--- config.mk ---
export PLATFORM = asap7
export DESIGN_NAME = jk_mode_register
export DESIGN_NICKNAME = d
export VERILOG_FILES = /design/src/rtl/jk_pkg.sv /design/src/rtl/jk_bit_next.sv /design/src/rtl/jk_mode_register.sv
export SDC_FILE = /design/constraint.sdc
export NUM_CORES = 1
export LEC_CHECK = 0
export BUFFER_PORTS_ARGS = -buffer_cell BUFx3_ASAP7_75t_R
export CORE_MARGIN = 1.5
export CORE_UTILIZATION = 30
export CORNER = BC
export DETAILED_ROUTE_END_ITERATION = 10
export GPL_TIMING_DRIVEN = 0
export PLACE_DENSITY = 0.56
export SYNTH_ARGS = -nofsm -noshare
export SYNTH_HDL_FRONTEND = slang
export SYNTH_SLANG_ARGS = --single-unit
export TNS_END_PERCENT = 30
--- constraint.sdc ---
# times in ps, capacitances in fF
create_clock -name clk -period 386 [get_ports clk]
set_input_delay 38.6 -clock clk [delete_from_list [all_inputs] [get_ports clk]]
set_output_delay 38.6 -clock clk [all_outputs]
set_load 2 [all_outputs]
--- src/rtl/jk_pkg.sv ---
// Shared constants for the run-time selectable JK/counter register bank.
package jk_pkg;

  localparam int unsigned MODE_W = 3;

  localparam logic [MODE_W-1:0] MODE_HOLD   = 3'd0;
  localparam logic [MODE_W-1:0] MODE_JK     = 3'd1;
  localparam logic [MODE_W-1:0] MODE_LOAD   = 3'd2;
  localparam logic [MODE_W-1:0] MODE_TOGGLE = 3'd3;
  localparam logic [MODE_W-1:0] MODE_UP     = 3'd4;
  localparam logic [MODE_W-1:0] MODE_DOWN   = 3'd5;
  localparam logic [MODE_W-1:0] MODE_SHIFT  = 3'd6;

endpackage : jk_pkg

--- src/rtl/jk_bit_next.sv ---
// Combinational next-state cell for one JK flip-flop bit.
module jk_bit_next (
  input  logic q_i,
  input  logic j_i,
  input  logic k_i,
  output logic nq_i
);

  always_comb begin
    nq_i = q_i;
    case ({j_i, k_i})
      2'b00:   nq_i = q_i;
      2'b01:   nq_i = 1'b0;
      2'b10:   nq_i = 1'b1;
      2'b11:   nq_i = ~q_i;
      default: nq_i = q_i;
    endcase
  end

endmodule : jk_bit_next

--- src/rtl/jk_mode_register.sv ---
// WIDTH-bit register bank with run-time selectable JK/load/toggle/count/shift
// next-state logic, a terminal-count flag and a sticky wrap flag.
module jk_mode_register
  import jk_pkg::*;
#(
  parameter int unsigned      WIDTH     = 4,
  parameter logic [WIDTH-1:0] RESET_VAL = '0
) (
  input  logic              clk,
  input  logic              rst,
  input  logic              en,
  input  logic [MODE_W-1:0] mode,
  input  logic [WIDTH-1:0]  j,
  input  logic [WIDTH-1:0]  k,
  input  logic [WIDTH-1:0]  d,
  input  logic              ovf_clr,
  output logic [WIDTH-1:0]  q,
  output logic [WIDTH-1:0]  qn,
  output logic              tc,
  output logic              ovf
);

  logic [WIDTH-1:0] r_q;
  logic             r_ovf;
  logic [WIDTH-1:0] w_jk_next;
  logic [WIDTH-1:0] w_shift_next;
  logic [WIDTH-1:0] w_q_next;
  logic             w_tc;

  // One JK cell per bit, all fed from the live state.
  for (genvar gi = 0; gi < int'(WIDTH); gi++) begin : g_jk_bit
    jk_bit_next u_jk_bit_next (
      .q_i  (r_q[gi]),
      .j_i  (j[gi]),
      .k_i  (k[gi]),
      .nq_i (w_jk_next[gi])
    );
  end

  // A single-bit bank simply takes the serial input.
  if (WIDTH == 1) begin : g_shift_w1
    assign w_shift_next = j[0];
  end else begin : g_shift_wn
    assign w_shift_next = {r_q[WIDTH-2:0], j[0]};
  end

  always_comb begin
    w_q_next = r_q;
    case (mode)
      MODE_HOLD:   w_q_next = r_q;
      MODE_JK:     w_q_next = w_jk_next;
      MODE_LOAD:   w_q_next = d;
      MODE_TOGGLE: w_q_next = r_q ^ j;
      MODE_UP:     w_q_next = r_q + WIDTH'(1);
      MODE_DOWN:   w_q_next = r_q - WIDTH'(1);
      MODE_SHIFT:  w_q_next = w_shift_next;
      default:     w_q_next = r_q;
    endcase
  end

  // Asserted whenever the next count step in the current direction wraps.
  assign w_tc = ((mode == MODE_UP)   && (r_q == {WIDTH{1'b1}})) ||
                ((mode == MODE_DOWN) && (r_q == {WIDTH{1'b0}}));

  always_ff @(posedge clk) begin
    if (rst) begin
      r_q   <= RESET_VAL;
      r_ovf <= 1'b0;
    end else begin
      if (en) begin
        r_q <= w_q_next;
      end
      // A wrap on the same edge as a clear keeps the flag set.
      if (en && w_tc) begin
        r_ovf <= 1'b1;
      end else if (ovf_clr) begin
        r_ovf <= 1'b0;
      end
    end
  end

  assign q   = r_q;
  assign qn  = ~r_q;
  assign tc  = w_tc;
  assign ovf = r_ovf;

endmodule : jk_mode_register
--- asap7_excerpts/config.mk ---
# Some lines of asap7/config.mk
# A value set with ?= is a default, which the design's own settings replace.
export DONT_USE_CELLS          = *x1p*_ASAP7* *xp*_ASAP7*
export DONT_USE_CELLS          += SDF* ICG*
export IO_PLACER_H             ?= M4
export IO_PLACER_V             ?= M5
export PLACE_DENSITY ?= 0.60
export MIN_ROUTING_LAYER       ?= M2
export MIN_CLK_ROUTING_LAYER   ?= M4
export MAX_ROUTING_LAYER       ?= M7
--- asap7_excerpts/tech.lef ---
# Some lines of asap7/lef/asap7_tech_1x_201209.lef
LAYER M2
  TYPE ROUTING ;
  DIRECTION HORIZONTAL ;
  WIDTH 0.018 ;
  PITCH 0.045 0.036 ;
END M2
LAYER M3
  TYPE ROUTING ;
  DIRECTION VERTICAL ;
  PITCH 0.036 ;
  WIDTH 0.018 ;
END M3
LAYER M4
  TYPE ROUTING ;
  DIRECTION HORIZONTAL ;
  PITCH 0.048 ;
  WIDTH 0.024 ;
END M4
LAYER M5
  TYPE ROUTING ;
  DIRECTION VERTICAL ;
  PITCH 0.048 ;
  WIDTH 0.024 ;
END M5
LAYER M6
  TYPE ROUTING ;
  DIRECTION HORIZONTAL ;
  PITCH 0.064 ;
  WIDTH 0.032 ;
END M6
LAYER M7
  TYPE ROUTING ;
  DIRECTION VERTICAL ;
  PITCH 0.064 ;
  WIDTH 0.032 ;
  TYPE ROUTING ;
  DIRECTION VERTICAL ;
END M7
# Some lines of asap7/lef/asap7sc7p5t_28_R_1x_220121a.lef
SITE asap7sc7p5t
  CLASS CORE ;
  SIZE 0.054 BY 0.270 ;
END asap7sc7p5t
--- asap7_excerpts/setRC.tcl ---
# Some lines of asap7/setRC.tcl
# kohm/um and fF/um, for estimates until the routed wires are extracted.
set_layer_rc -layer M2 -resistance 4.62311E-02 -capacitance 1.84542E-01
set_layer_rc -layer M3 -resistance 3.63251E-02 -capacitance 1.53955E-01
set_layer_rc -layer M4 -resistance 2.03083E-02 -capacitance 1.89434E-01
set_layer_rc -layer M5 -resistance 1.93005E-02 -capacitance 1.71593E-01
set_layer_rc -layer M6 -resistance 1.18619E-02 -capacitance 1.76146E-01
set_layer_rc -layer M7 -resistance 1.25311E-02 -capacitance 1.47030E-01
set_wire_rc -signal -resistance 3.23151E-02 -capacitance 1.73323E-01
set_wire_rc -clock -resistance 5.13971E-02 -capacitance 1.44549E-01
--- asap7_excerpts/cells.lib ---
/* Excerpt of the cell library that the flow read, with its values unchanged. It holds, for a
   selection of cell families, the type with the most total area after synthesis of the first run.
   It also covers part of the worst setup path after layout of the first run. Delay tables are given
   for some arcs of that path. Units and nominal conditions, the same in each file, are given once.
   Everything else is left out. */
/* asap7/lib/NLDM/asap7sc7p5t_AO_RVT_FF_nldm_211120.lib.gz */
library (asap7sc7p5t_AO_RVT_FF_nldm_211120) {
  delay_model : table_lookup;
  capacitive_load_unit (1,ff);
  leakage_power_unit : "1pW";
  time_unit : "1ps";
  voltage_unit : "1V";
  nom_temperature : 0;
  nom_voltage : 0.77;
  operating_conditions (PVT_0P77V_0C) {
    process : 1;
    temperature : 0;
    voltage : 0.77;
  }
  cell (AO21x1_ASAP7_75t_R) {
    area : 0.08748;
    leakage_power () {
      value : 82.0151;
    }
    pin (Y) {
      direction : output;
      function : "(A1 * A2) + (B)";
      max_capacitance : 46.08;
    }
    pin (A1) {
      direction : input;
      capacitance : 0.620008;
      rise_capacitance : 0.620008;
      fall_capacitance : 0.611597;
    }
    pin (A2) {
      direction : input;
      capacitance : 0.634173;
      rise_capacitance : 0.634173;
      fall_capacitance : 0.634001;
    }
    pin (B) {
      direction : input;
      capacitance : 0.634463;
      rise_capacitance : 0.626818;
      fall_capacitance : 0.634463;
    }
  }
}
/* asap7/lib/NLDM/asap7sc7p5t_INVBUF_RVT_FF_nldm_220122.lib.gz */
library (asap7sc7p5t_INVBUF_RVT_FF_nldm_211120) {
  lu_table_template (delay_template_7x7_x1) {
    variable_1 : input_net_transition;
    variable_2 : total_output_net_capacitance;
  }
  cell (BUFx3_ASAP7_75t_R) {
    area : 0.08748;
    pin (Y) {
      direction : output;
      function : "A";
      max_capacitance : 92.16;
      timing () {
        related_pin : "A";
        timing_sense : positive_unate;
        timing_type : combinational;
        cell_rise (delay_template_7x7_x1) {
          index_1 ("5, 10, 20, 40, 80, 160, 320");
          index_2 ("1.44, 2.88, 5.76, 11.52, 23.04, 46.08, 92.16");
          values ( \
            "11.5991, 13.2707, 16.1685, 21.4832, 31.7658, 52.1587, 92.8633", \
            "13.1278, 14.7776, 17.6644, 22.9715, 33.2555, 53.6453, 94.3518", \
            "15.8255, 17.495, 20.3944, 25.6585, 35.9459, 56.3511, 97.0527", \
            "19.397, 21.1285, 24.0605, 29.4169, 39.6587, 60.0748, 100.767", \
            "24.01, 25.8579, 28.8689, 34.2457, 44.549, 64.9698, 105.804", \
            "29.7434, 31.8028, 35.0564, 40.4207, 50.6544, 71.1613, 111.883", \
            "36.184, 38.5544, 42.1955, 48.0169, 58.3653, 78.6883, 119.356" \
          );
        }
      }
    }
    pin (A) {
      direction : input;
      capacitance : 0.693513;
      rise_capacitance : 0.693366;
      fall_capacitance : 0.693513;
    }
  }
}
/* asap7/lib/NLDM/asap7sc7p5t_OA_RVT_FF_nldm_211120.lib.gz */
library (asap7sc7p5t_OA_RVT_FF_nldm_211120) {
  lu_table_template (delay_template_7x7_x1) {
    variable_1 : input_net_transition;
    variable_2 : total_output_net_capacitance;
  }
  cell (OA21x2_ASAP7_75t_R) {
    area : 0.10206;
    pin (Y) {
      direction : output;
      function : "(A1 * B) + (A2 * B)";
      max_capacitance : 92.16;
      timing () {
        related_pin : "A1";
        timing_sense : positive_unate;
        timing_type : combinational;
        cell_rise (delay_template_7x7_x1) {
          index_1 ("5, 10, 20, 40, 80, 160, 320");
          index_2 ("1.44, 2.88, 5.76, 11.52, 23.04, 46.08, 92.16");
          values ( \
            "15.7801, 18.3333, 22.7067, 30.6648, 46.0091, 76.4574, 137.218", \
            "17.2546, 19.8084, 24.1784, 32.1385, 47.4927, 77.9388, 138.706", \
            "20.0816, 22.6091, 26.9702, 34.9336, 50.287, 80.7305, 141.501", \
            "24.225, 26.8158, 31.2289, 39.2793, 54.6635, 85.1009, 145.87", \
            "29.7245, 32.3504, 36.7253, 44.8101, 60.2376, 90.7811, 151.581", \
            "36.7667, 39.6099, 44.1351, 52.1451, 67.4722, 97.9856, 158.933", \
            "45.6464, 48.9037, 53.8097, 61.9531, 77.3175, 107.738, 168.625" \
          );
        }
      }
    }
    pin (A1) {
      direction : input;
      capacitance : 0.618357;
      rise_capacitance : 0.61012;
      fall_capacitance : 0.618357;
    }
    pin (A2) {
      direction : input;
      capacitance : 0.64849;
      rise_capacitance : 0.64849;
      fall_capacitance : 0.648421;
    }
    pin (B) {
      direction : input;
      capacitance : 0.636321;
      rise_capacitance : 0.636321;
      fall_capacitance : 0.629252;
    }
  }
}
/* asap7/lib/NLDM/asap7sc7p5t_SIMPLE_RVT_FF_nldm_211120.lib.gz */
library (asap7sc7p5t_SIMPLE_RVT_FF_nldm_250407) {
  lu_table_template (delay_template_7x7) {
    variable_1 : input_net_transition;
    variable_2 : total_output_net_capacitance;
  }
  cell (AND2x2_ASAP7_75t_R) {
    area : 0.08748;
    cell_leakage_power : 91.3895;
    leakage_power () {
      value : 91.3895;
    }
    pin (Y) {
      direction : output;
      function : "(A * B)";
      max_capacitance : 92.16;
    }
    pin (A) {
      direction : input;
      capacitance : 0.565527;
      rise_capacitance : 0.565527;
      fall_capacitance : 0.554236;
    }
    pin (B) {
      direction : input;
      capacitance : 0.577011;
      rise_capacitance : 0.576139;
      fall_capacitance : 0.577011;
    }
  }
  cell (AND4x1_ASAP7_75t_R) {
    area : 0.10206;
    pin (Y) {
      direction : output;
      function : "(A * B * C * D)";
      max_capacitance : 46.08;
      timing () {
        related_pin : "B";
        timing_sense : positive_unate;
        timing_type : combinational;
        cell_rise (delay_template_7x7) {
          index_1 ("5, 10, 20, 40, 80, 160, 320");
          index_2 ("0.72, 1.44, 2.88, 5.76, 11.52, 23.04, 46.08");
          values ( \
            "20.3351, 23.2283, 28.0631, 36.4554, 51.9949, 82.307, 142.704", \
            "21.2481, 24.134, 28.9659, 37.358, 52.9047, 83.2212, 143.623", \
            "23.2168, 26.0965, 30.9288, 39.3194, 54.8652, 85.2012, 145.603", \
            "26.3191, 29.2817, 34.2178, 42.7747, 58.3775, 88.7442, 149.107", \
            "30.9595, 33.9873, 38.9708, 47.5331, 63.3393, 93.8658, 154.26", \
            "37.8233, 40.9792, 46.0885, 54.7429, 70.5113, 101.122, 161.884", \
            "48.0208, 51.5069, 56.9477, 65.8693, 81.8156, 112.438, 173.087" \
          );
        }
      }
    }
    pin (A) {
      direction : input;
      capacitance : 0.65759;
      rise_capacitance : 0.656388;
      fall_capacitance : 0.65759;
    }
    pin (B) {
      direction : input;
      capacitance : 0.613859;
      rise_capacitance : 0.613859;
      fall_capacitance : 0.603316;
    }
    pin (C) {
      direction : input;
      capacitance : 0.612111;
      rise_capacitance : 0.612111;
      fall_capacitance : 0.600632;
    }
    pin (D) {
      direction : input;
      capacitance : 0.630056;
      rise_capacitance : 0.630056;
      fall_capacitance : 0.617848;
    }
  }
  cell (XNOR2x2_ASAP7_75t_R) {
    area : 0.16038;
    cell_leakage_power : 154.365;
    leakage_power () {
      value : 154.365;
    }
    pin (Y) {
      direction : output;
      function : "(A * B) + (!A * !B)";
      max_capacitance : 92.16;
    }
    pin (A) {
      direction : input;
      capacitance : 1.08224;
      rise_capacitance : 1.07583;
      fall_capacitance : 1.08224;
    }
    pin (B) {
      direction : input;
      capacitance : 1.01434;
      rise_capacitance : 1.01434;
      fall_capacitance : 0.918217;
    }
  }
}
/* asap7/lib/NLDM/asap7sc7p5t_SEQ_RVT_FF_nldm_220123.lib */
library (asap7sc7p5t_SEQ_RVT_FF_nldm_220123) {
  cell (DFFHQNx1_ASAP7_75t_R) {
    area : 0.2916;
    leakage_power () {
      value : 150.698;
    }
    pin (QN) {
      direction : output;
      function : "IQN";
      max_capacitance : 46.08;
    }
    pin (CLK) {
      direction : input;
      capacitance : 0.52201;
      rise_capacitance : 0.517449;
      fall_capacitance : 0.52201;
    }
    pin (D) {
      direction : input;
      capacitance : 0.62135;
      rise_capacitance : 0.62135;
      fall_capacitance : 0.619256;
    }
    ff (IQN,IQNN) {
      clocked_on : "CLK";
      next_state : "!D";
    }
  }
}
* The excerpt's cells in the synthesized netlist of the first run
Instances and area:
- AO21x1 | count 17, total area 1.487 µm²
- DFFHQNx1 | count 5, total area 1.458 µm²
- XNOR2x2 | count 5, total area 0.802 µm²
- AND2x2 | count 8, total area 0.700 µm²
- OA21x2 | count 4, total area 0.408 µm²
- BUFx3 | count 3, total area 0.262 µm²
- AND4x1 | count 1, total area 0.102 µm²
- types not in the excerpt (21) | count 54, total area 5.293 µm²
- all cells | count 97, total area 10.512 µm²

* Slew, load and delay along the final worst setup path of the first run
Extracted parasitics: loads include the wires, and delays are computed at the effective capacitance, not at the whole load.
Launch: path type register to output, launch clock arrival 25.7 ps
Arc by arc:
- DFFHQNx1 | pins CLK -> QN, edge in and out rise -> rise, input wire delay 0.0 ps, input slew 8.6 ps, load capacitance 3.87 fF, arc delay 46.6 ps, output arrival 72.3 ps
- BUFx3 | pins A -> Y, edge in and out rise -> rise, input wire delay 0.4 ps, input slew 32.4 ps, load capacitance 6.82 fF, arc delay 23.3 ps, output arrival 96.0 ps
- AND4x1 | pins B -> Y, edge in and out rise -> rise, input wire delay 0.6 ps, input slew 17.9 ps, load capacitance 1.26 fF, arc delay 25.0 ps, output arrival 121.6 ps
- AND2x2 | pins B -> Y, edge in and out rise -> rise, input wire delay 0.0 ps, input slew 13.6 ps, load capacitance 0.64 fF, arc delay 15.6 ps, output arrival 137.2 ps
- OA21x2 | pins A1 -> Y, edge in and out rise -> rise, input wire delay 0.0 ps, input slew 6.2 ps, load capacitance 1.88 fF, arc delay 16.9 ps, output arrival 154.1 ps
- BUFx3 | pins A -> Y, edge in and out rise -> rise, input wire delay 0.1 ps, input slew 10.4 ps, load capacitance 2.18 fF, arc delay 14.0 ps, output arrival 168.2 ps
At the end point: arrival 168.4 ps, data required time 347.4 ps, path slack 179.0 ps

==> impl_metrics.py, run 1 <==
metrics = {
    "outcome": {
        "status": "finished clean",
    },
    "drt": {
        "vias": 915,
        "m2Wirelength_um": 100,
        "wire_per_inst_um": 1.43,
        "wirelength_um": 241,
        "drc": 0,
        "wl_m4_um": 22,
        "viasPerCell": 5.41,
        "m3WireLength_um": 106,
        "drt_first_iter_violations": 26,
        "ant_nets": 0,
        "dr.pass1.iters": 2,
    },
    "pwr": {
        "power.density_nw_per_um2": 6900,
        "p_leak_nw": 9.11,
        "peakVddDrop_mv": 2.64,
    },
    "critical_path": {
        "worstSetupStartpointType": "flop",
        "crit_type": "flop to output port",
        "reg2reg_from": "q[1]",
        "r2r_setup_slack_ps": 215,
        "path_max_fanout": 7,
        "r2r_cells": 6,
        "cp.arrival_ps": 168,
        "cp-end-kind": "output port",
        "required_ps": 347,
        "worstReg2RegEnd": "q[3]",
    },
    "synth": {
        "synth_cell_types": 28,
        "synthArstFlopShare": 0,
        "yosysSeqAreaShare": 0.139,
        "synth_area_per_cell_um2": 0.108,
        "synthesis.instances": 97,
        "syn-num-nets": 117,
        "syn_area_um2": 10.5,
        "ys.flop_type": "DFFHQNx1",
        "ys_ff_latch": 5,
        "synth_warnings": 1,
    },
    "clocking": {
        "clockBufferDepth": 2,
        "postCtsSetupBuffers": 0,
        "cts_made_buffers": 3,
        "h-tree-depth": 1,
        "ctsResizeCount": 0,
        "cts_tree": "built",
        "clock-sinks": 5,
        "ctsHoldBuffers": 0,
        "root_buffer": "BUFx2",
        "clock_latency_ps": 26,
        "path_clk_slew_ps": 9,
    },
    "placement": {
        "io_buffers": 26,
        "dp_hpwl_um": 212,
        "gp_congestion": 0.472,
    },
    "min_path": {
        "hold_end": "ovf",
        "hold_path_depth": 3,
        "hp-class": "input pin to flop",
        "min_from": "en",
    },
    "global_routing": {
        "grt_pass1_vias": 877,
        "grt_start_max_net_pins": 11,
        "grt_usage": 0.0377,
        "grt_remaining_overflow": 0,
        "grt_pass1_wl_um": 389,
    },
    "sta": {
        "skew_ps": 0.985,
        "maxSlewViolCount": 0,
        "rsz0062_at_grt": "false",
        "finalCriticalPeriod_ps": 207,
        "max_freq_ghz": 4.83,
        "tightest_slew_ps": 32.4,
        "setup_violations": 0,
        "fin_crit_sh": 0.536,
        "slew_headroom": 0.899,
        "fin_tns_setup_ps": 0,
        "hold_viol": 0,
    },
    "floorplan": {
        "start_util": 0.315,
        "design.core.area_um2": 33.4,
        "die_x_um": 8.92,
        "rows": 21,
        "io_pins": 29,
        "dieArea_um2": 79.5,
        "die_h_um": 8.92,
    },
    "finish": {
        "fin_util": 0.429,
        "drive_gt1_frac": 0.551,
        "layout_commonest_cell": "BUFx3",
        "fillers": 212,
        "layout_common_cells": "BUFx3, AO21x1, INVx1, BUFx2, AND2x2",
        "nNetsFinal": 148,
        "antennaDiodeCount": 0,
        "area_growth_pct": 36.1,
    },
    "job": {
        "maxCapViolations": 0,
    },
}
## synth_stat cells, types with 2 or more instances
cell type	count	area (µm²)
AOI21x1	4	0.467
AND2x2	8	0.700
AO221x1	3	0.437
INVx2	4	0.233
BUFx3	3	0.262
OAI21x1	3	0.350
OA21x2	4	0.408
NOR2x1	5	0.437
INVx1	11	0.481
DFFHQNx1	5	1.46
MAJx2	3	0.394
AND3x1	2	0.175
XNOR2x2	5	0.802
BUFx6f	2	0.292
AO21x1	17	1.49
OA211x2	2	0.233
BUFx2	5	0.365
## cell families (layout without fill, tap and decap cells)
logic type	count (synthesis)	in the layout	share of synthesized area
buf+inv	26	56	0.166
flops	5	5	0.139
xor+xnor	6	6	0.0929
compound gates	37	37	0.377
fa+ha+maj	4	4	0.0569
simple gates	19	19	0.168
## state kept, by name (all words and copies together), names as in the netlist
signal	flops
ovf	1
q	4
## worst max-delay path: stages, from the launching register on
cell	delay, ps
DFFHQNx1	47
BUFx3	23
AND4x1	25
AND2x2	16
OA21x2	17
BUFx3	14
## how the worst max path moves through the flow
stage	start	to	slack [ps]	cells after the start
floorplan	mode[0]	q[2]	193	8
global placement	mode[0]	q[2]	174	9
detailed placement	mode[0]	q[2]	173	9
CTS	q[1]	tc	178	5
global route	q[1]	tc	172	5
finish	q[1]	tc	179	5
## metal layers
metal  up-vias  GRT usage  part of all wire
M5           0     0.0182             0.041
M2         475     0.0801              0.41
M1         380          -                 -
M4          11     0.0177             0.091
M6           0          0                 0
M7           -          0                 0
M3          49     0.0692              0.44
## cell type report
| class | instances | area [µm²] | share of cell area |
|---|---|---|---|
| timing repair buffer | 26 | 2.27 | 0.159 |
| inverter | 15 | 0.714 | 0.0499 |
| sequential | 5 | 1.46 | 0.102 |
| tap | 42 | 1.22 | 0.0856 |
| buffer | 11 | 1.04 | 0.0724 |
| multi-input combinational | 66 | 7.30 | 0.511 |
| clock buffer | 4 | 0.292 | 0.0204 |
## stage by stage
stage	setup slack, ps	instance area (µm²)	instances	hold slack [ps]	total power [mW]
6_report	179	14.3	169	26.1	0.0987
3_3_place_gp	174	14.0	165	45.2	0.0780
4_1_cts	178	14.3	169	26.0	0.0996
2_1_floorplan	193	10.5	97	40.8	0.0635
5_1_grt	172	14.3	169	26.3	0.102
3_5_place_dp	173	14.0	165	45.7	0.0782
## power by group
part	switching (mW)	internal [mW]	leakage (nW)
clock network	0.00782	0.0136	0.174
registers	0.00147	0.0219	0.809
logic	0.0229	0.0311	8.12
No activity file was read; power rests on OpenSTA's default activity.
==> run 2: changes to the inputs <==
--- a/config.mk
+++ b/config.mk
@@ -5,13 +5,14 @@
 export SDC_FILE = /design/constraint.sdc
 export NUM_CORES = 1
 export LEC_CHECK = 0
+export ABC_AREA = 1
 export BUFFER_PORTS_ARGS = -buffer_cell BUFx3_ASAP7_75t_R
 export CORE_MARGIN = 1.5
 export CORE_UTILIZATION = 30
 export CORNER = BC
 export DETAILED_ROUTE_END_ITERATION = 10
 export GPL_TIMING_DRIVEN = 0
-export PLACE_DENSITY = 0.56
+export PLACE_DENSITY = 0.55
 export SYNTH_ARGS = -nofsm -noshare
 export SYNTH_HDL_FRONTEND = slang
 export SYNTH_SLANG_ARGS = --single-unit
==> constraint.sdc (replaced) <==
# times in ps, capacitances in fF
create_clock -name clk -period 174 [get_ports clk]
set_input_delay 17.4 -clock clk [delete_from_list [all_inputs] [get_ports clk]]
set_output_delay 17.4 -clock clk [all_outputs]
set_load 2 [all_outputs]
==> run 2 against run 1 <==
Compared with the run above:
- via count increased by 20%
- core utilization decreased by 1.5 points
- clock skew about the same
- power increased to 2.6 times the previous value
- final cell count increased by 27%
- cell area increased by 35%
- routed wire length increased by 24%
- synthesized area increased by 37%
- sequential power increased by 130%
- synthesized cell count increased by 32%
- critical path depth unchanged
- worst hold slack got worse by 20 ps
- largest cell class unchanged
- highest routed layer unchanged
==> impl_metrics.py, run 2 <==
metrics = {
    "placement": {
        "io_buffers": 25,
        "dp_hpwl_um": 264,
        "dpl_cell_area_um2": 18.1,
        "gp_congestion": 0.503,
        "dp.cells": 203,
    },
    "finish": {
        "area_growth_pct": 33.8,
        "layoutNonFillerInstCount": 215,
        "nNetsFinal": 186,
        "antennaDiodeCount": 0,
        "drive_gt1_frac": 0.467,
        "layout_commonest_cell": "BUFx3",
        "layout_common_cells": "BUFx3, NAND2x1, INVx1, NOR2x1",
        "fin_area_um2": 19.3,
        "largest_reg_flops": 4,
    },
    "critical_path": {
        "critPathBufInv": 2,
        "cp_top_family": "simple AND/OR/NAND/NOR gates",
        "required_ps": 157,
        "critical_path.max_stage_delay_ps": 40,
        "slowest_stage": "DFFHQNx1",
        "worstSetupStartpointType": "flop",
        "path_max_fanout": 4,
        "crit_type": "flop to output port",
        "cp-end-kind": "output port",
        "path_cells": "BUFx3 > AND3x4 > AND3x1 > AO21x1 > BUFx3",
        "worst_path_most_repeated_cell": "BUFx3",
        "cp.arrival_ps": 152,
        "r2r_setup_slack_ps": 8,
    },
    "global_routing": {
        "grt_start_max_net_pins": 11,
        "grt_remaining_overflow": 0,
        "grt_usage": 0.0398,
        "grt_pass1_wl_um": 509,
        "grt_pass1_vias": 1136,
    },
    "sta": {
        "hold_viol": 0,
        "maxSlewViolCount": 0,
        "timing.hold.ws_ps": 5.62,
        "slew_headroom": 0.834,
        "fin_crit_sh": 0.974,
        "finalCriticalPeriod_ps": 169,
        "setup_violations": 0,
        "tightest_slew_ps": 53.2,
        "skew_ps": 1.03,
        "max_freq_ghz": 5.90,
        "rsz0062_at_grt": "false",
    },
    "floorplan": {
        "rows": 25,
        "start_util": 0.309,
        "dieArea_um2": 98.6,
        "die_x_um": 9.93,
        "io_pins": 29,
        "design.core.area_um2": 46.7,
        "die_h_um": 9.93,
    },
    "synth": {
        "ys_ff_latch": 5,
        "synthAdderAreaFrac": 0.0506,
        "yosys-top-cells-count": "NAND2x1, INVx1, NOR2x1",
        "synth_cell_types": 26,
        "synth_top_area_cell": "DFFHQNx1",
        "synth_top_area_frac": 0.101,
        "synth_comb_area_leader": "simple AND/OR/NAND/NOR gates",
        "synthArstFlopShare": 0,
        "synth.most_common_cell": "NAND2x1",
        "synthesis.instances": 128,
        "syn_area_um2": 14.4,
        "ys.flop_type": "DFFHQNx1",
        "synth_area_per_cell_um2": 0.113,
        "synthTopCellsByArea": "DFFHQNx1, NAND2x1, NAND3x1",
        "synth_compound_area_frac": 0.161,
        "synthSimpleGateAreaFrac": 0.459,
        "synthXorXnorAreaFrac": 0.0779,
        "yosysSeqAreaShare": 0.101,
        "synth_warnings": 1,
        "syn-num-nets": 148,
    },
    "outcome": {
        "status": "finished clean",
    },
    "pwr": {
        "peakVddDrop_mv": 1.73,
        "power.density_nw_per_um2": 13400,
        "p_leak_nw": 13.1,
    },
    "clocking": {
        "root_buffer": "BUFx2",
        "cts_tree": "built",
        "path_clk_slew_ps": 9,
        "h-tree-depth": 1,
        "clockBufferDepth": 2,
        "cts_made_buffers": 3,
        "clock-sinks": 5,
        "clock_latency_ps": 26,
    },
    "drt": {
        "wire_per_inst_um": 1.40,
        "dr.pass1.iters": 2,
        "drt_first_iter_violations": 21,
        "ant_nets": 0,
        "viasPerCell": 5.12,
        "drc": 0,
        "vias": 1100,
        "wirelength_um": 300,
    },
    "min_path": {
        "hp-class": "input pin to flop",
    },
    "job": {
        "maxCapViolations": 0,
    },
}
run 2: cell types whose count changed after synthesis, moves of 4 or more:
cell | before | now
AND2x2 | 8 | 2
AND3x1 | 2 | 10
AO21x1 | 17 | 1
AOI21x1 | 4 | 9
NAND2x1 | 0 | 16
NAND3x1 | 0 | 8
NOR2x1 | 5 | 14
NOR3x1 | 0 | 4
OAI21x1 | 3 | 8
XOR2x2 | 0 | 5
run 2: timing repair:
| action | in CTS | in global routing |
|---|---|---|
| cloned | 0 | 0 |
| pin swaps | 0 | 1 |
| endpoints found under the setup margin | 1 | 1 |
| setup buffers | 6 | 1 |
| hold endpoints to repair | 1 | 0 |
| hold buffers | 1 | 0 |
| gates resized for setup | 2 | 3 |
run 2: area by class of cell:
type	count	area [µm²]
plain buffers	10	1.22
clock buffers	4	0.292
fillers	261	27.4
inverters	19	1.01
multi-input cells	94	10.9
flip-flops and latches	5	1.47
well taps	50	1.46
repair buffers	33	2.87
run 2: cells by family (layout without fill, tap and decap cells):
family | count (synthesis) | in the layout
adders and majority gates | 5 | 5
DFF | 5 | 5
AOI/OAI and AO/OA | 20 | 20
and+or+nand+nor | 62 | 62
buffers and inverters | 29 | 66
xor gates and xnor gates | 7 | 7
run 2: tightest hold or removal path, cell delays in order:
cell     delay, ps
BUFx3           12
OAI21x1          6
AOI21x1          6
run 2: layer usage:
layer,vias up,GRT usage,routed length [µm]
M7,-,0,0
M4,17,0.0152,27
M3,54,0.0776,139
M1,475,-,-
M6,0,0,0
M5,0,0.0170,15
M2,554,0.0835,117
run 2: path summary, 6_finish.rpt:
kind / startpoint / to / cells after the start
max reg2reg: q[1] / q[2] / 6
min: en / ovf / 3
max: q[0] / tc / 5
min reg2reg: ovf / ovf / 2
run 2: where the power goes:
| group | switching, mW | leakage [nW] | internal, mW |
|---|---|---|---|
| registers | 0.00362 | 0.850 | 0.0489 |
| clock network | 0.0176 | 0.174 | 0.0301 |
| logic | 0.0793 | 12.1 | 0.0789 |
| total | 0.101 | 13.1 | 0.158 |
run 2: metrics by stage:
step / total power [mW] / util / setup TNS (ps) / worst slack (ps)
final: 0.258 / 0.413 / 0 / 4.59
after global routing: 0.267 / 0.413 / 0 / 0.179
after CTS: 0.256 / 0.408 / 0 / 0.647
after detailed placement: 0.200 / 0.388 / -3.73 / -3.73
after global placement: 0.199 / 0.388 / -3.83 / -3.83
after floorplan: 0.167 / - / 0 / 1.31
==> run 3: changes to the inputs <==
==> constraint.sdc (replaced) <==
# times in ps, capacitances in fF
create_clock -name clk -period 174 [get_ports clk]
set_input_delay 34.8 -clock clk [delete_from_list [all_inputs] [get_ports clk]]
set_output_delay 34.8 -clock clk [all_outputs]
set_load 2 [all_outputs]
==> run 3 against run 2 <==
Compared with the run above:
- the run now ends with setup timing unresolved
- largest power group unchanged
- combinational power grew 3%
- core utilization is 0.44 points higher
- largest cell class unchanged
- clock power about the same
==> impl_metrics.py, run 3 (same netlist as run 2, synthesis figures left out) <==
metrics = {
    "finish": {
        "layoutNonFillerInstCount": 217,
        "layout_commonest_cell": "BUFx3",
        "drive_gt1_frac": 0.479,
        "antennaDiodeCount": 0,
        "area_growth_pct": 35.2,
        "regArea_um2": 1.47,
        "multi_input_area_um2": 11.0,
        "nNetsFinal": 188,
        "layout_common_cells": "BUFx3, NAND2x1, INVx1, NOR2x1, AOI21x1",
        "fillers": 267,
        "largest_reg_flops": 4,
    },
    "placement": {
        "gp_congestion": 0.496,
        "io_buffers": 25,
        "dp_hpwl_um": 265,
        "dp_slack_ps": -16.7,
        "dp.cells": 203,
    },
    "floorplan": {
        "die_h_um": 9.93,
        "dieArea_um2": 98.6,
        "io_pins": 29,
        "die_x_um": 9.93,
        "start_util": 0.309,
        "rows": 25,
        "design.core.area_um2": 46.7,
    },
    "sta": {
        "layout_setup_ws_ps": -12.0,
        "slew_headroom": 0.828,
        "rsz0062_at_grt": "true",
        "max_freq_ghz": 5.38,
        "hold_viol": 0,
        "maxSlewViolCount": 0,
        "tightest_slew_ps": 55.0,
        "fin_crit_sh": 1.07,
        "setup_violations": 1,
        "skew_ps": 0.677,
        "fin_tns_setup_ps": -12.0,
        "finalCriticalPeriod_ps": 186,
    },
    "critical_path": {
        "cp-end-kind": "output port",
        "required_ps": 139,
        "worstSetupStartpointType": "flop",
        "reg2reg_from": "q[1]",
        "crit_type": "flop to output port",
        "r2r_cells": 7,
        "path_max_fanout": 4,
        "cp.arrival_ps": 151,
        "critical_path.startpoint": "q[0]",
    },
    "pwr": {
        "peakVddDrop_mv": 1.85,
        "switchingPower_mw": 0.101,
        "pwr-share-comb": 0.619,
        "p_int_mw": 0.161,
        "switching_share": 0.386,
        "power.density_nw_per_um2": 13400,
        "pwr-share-clk": 0.183,
        "power_frac_seq": 0.198,
        "p_leak_nw": 13.4,
    },
    "clocking": {
        "path_clk_slew_ps": 9,
        "cts_tree": "built",
        "clockBufferDepth": 2,
        "cts_made_buffers": 3,
        "root_buffer": "BUFx2",
        "h-tree-depth": 1,
        "clock_latency_ps": 26,
        "clock-sinks": 5,
    },
    "drt": {
        "drt_first_iter_violations": 1,
        "vias": 1119,
        "dr.pass1.iters": 2,
        "drc": 0,
        "wirelength_um": 299,
        "viasPerCell": 5.16,
        "ant_nets": 0,
        "wire_per_inst_um": 1.38,
    },
    "global_routing": {
        "grt_pass1_wl_um": 495,
        "grt_start_max_net_pins": 11,
        "grt_remaining_overflow": 0,
        "grt_usage": 0.0386,
        "grt_pass1_vias": 1095,
    },
    "outcome": {
        "failed_checks": "setup timing",
        "status": "finished, violations left",
    },
    "min_path": {
        "hold_path_depth": 2,
        "hp-class": "input pin to flop",
        "min_from": "rst",
    },
    "job": {
        "maxCapViolations": 0,
    },
}
## run 3: final timing paths
path,end,slack [ps]
max,tc,-12
min,ovf,13
max reg2reg,q[2],2
min reg2reg,ovf,49
## run 3: final cells by class
cell class / instances / share of cell area
repair buffers: 35 / 0.157
inverters: 19 / 0.0516
flip-flops and latches: 5 / 0.0756
clock buffers: 4 / 0.0150
plain buffers: 10 / 0.0629
well taps: 50 / 0.0749
multi-input cells: 94 / 0.563
## run 3: what timing repair did
action                     CTS  global route
setup buffers                7             3
pin swaps                    1             1
setup endpoints to repair    4             1
resized for setup            3             4
hold buffers                 0             0
## run 3: power by group through the flow
stage          combinational (mW)  sequential (mW)  clock [mW]
3_5_place_dp                0.145           0.0545           0
3_3_place_gp                0.145           0.0545           0
4_1_cts                     0.157           0.0515      0.0484
5_1_grt                     0.169           0.0522      0.0497
6_report                    0.162           0.0519      0.0479
2_1_floorplan               0.111           0.0555           0
## run 3: stage by stage
| step | utilization | total power, mW | cell area (µm²) | hold WS [ps] |
|---|---|---|---|---|
| after floorplan | - | 0.166 | 14.5 | 29.5 |
| after global placement | 0.388 | 0.199 | 18.1 | 41.3 |
| after detailed placement | 0.388 | 0.200 | 18.1 | 41.4 |
| after CTS | 0.408 | 0.257 | 19.1 | 12.7 |
| after global routing | 0.418 | 0.271 | 19.5 | 13.2 |
| final | 0.418 | 0.262 | 19.5 | 13.1 |
## run 3: routing by layer
metal	vias to the layer above	track usage	routed length (µm)	part of all wire
M7	-	0	0	0
M4	14	0.0136	21	0.070
M1	479	-	-	-
M6	0	0	0	0
M2	587	0.0814	121	0.40
M5	0	0.0183	14	0.047
M3	39	0.0748	140	0.47
## run 3: critical path: stages, from the launching register on
cell and delay [ps]:
DFFHQNx1 39, BUFx3 18, AND3x4 20, AND3x1 20, AO21x1 13, BUFx3 13
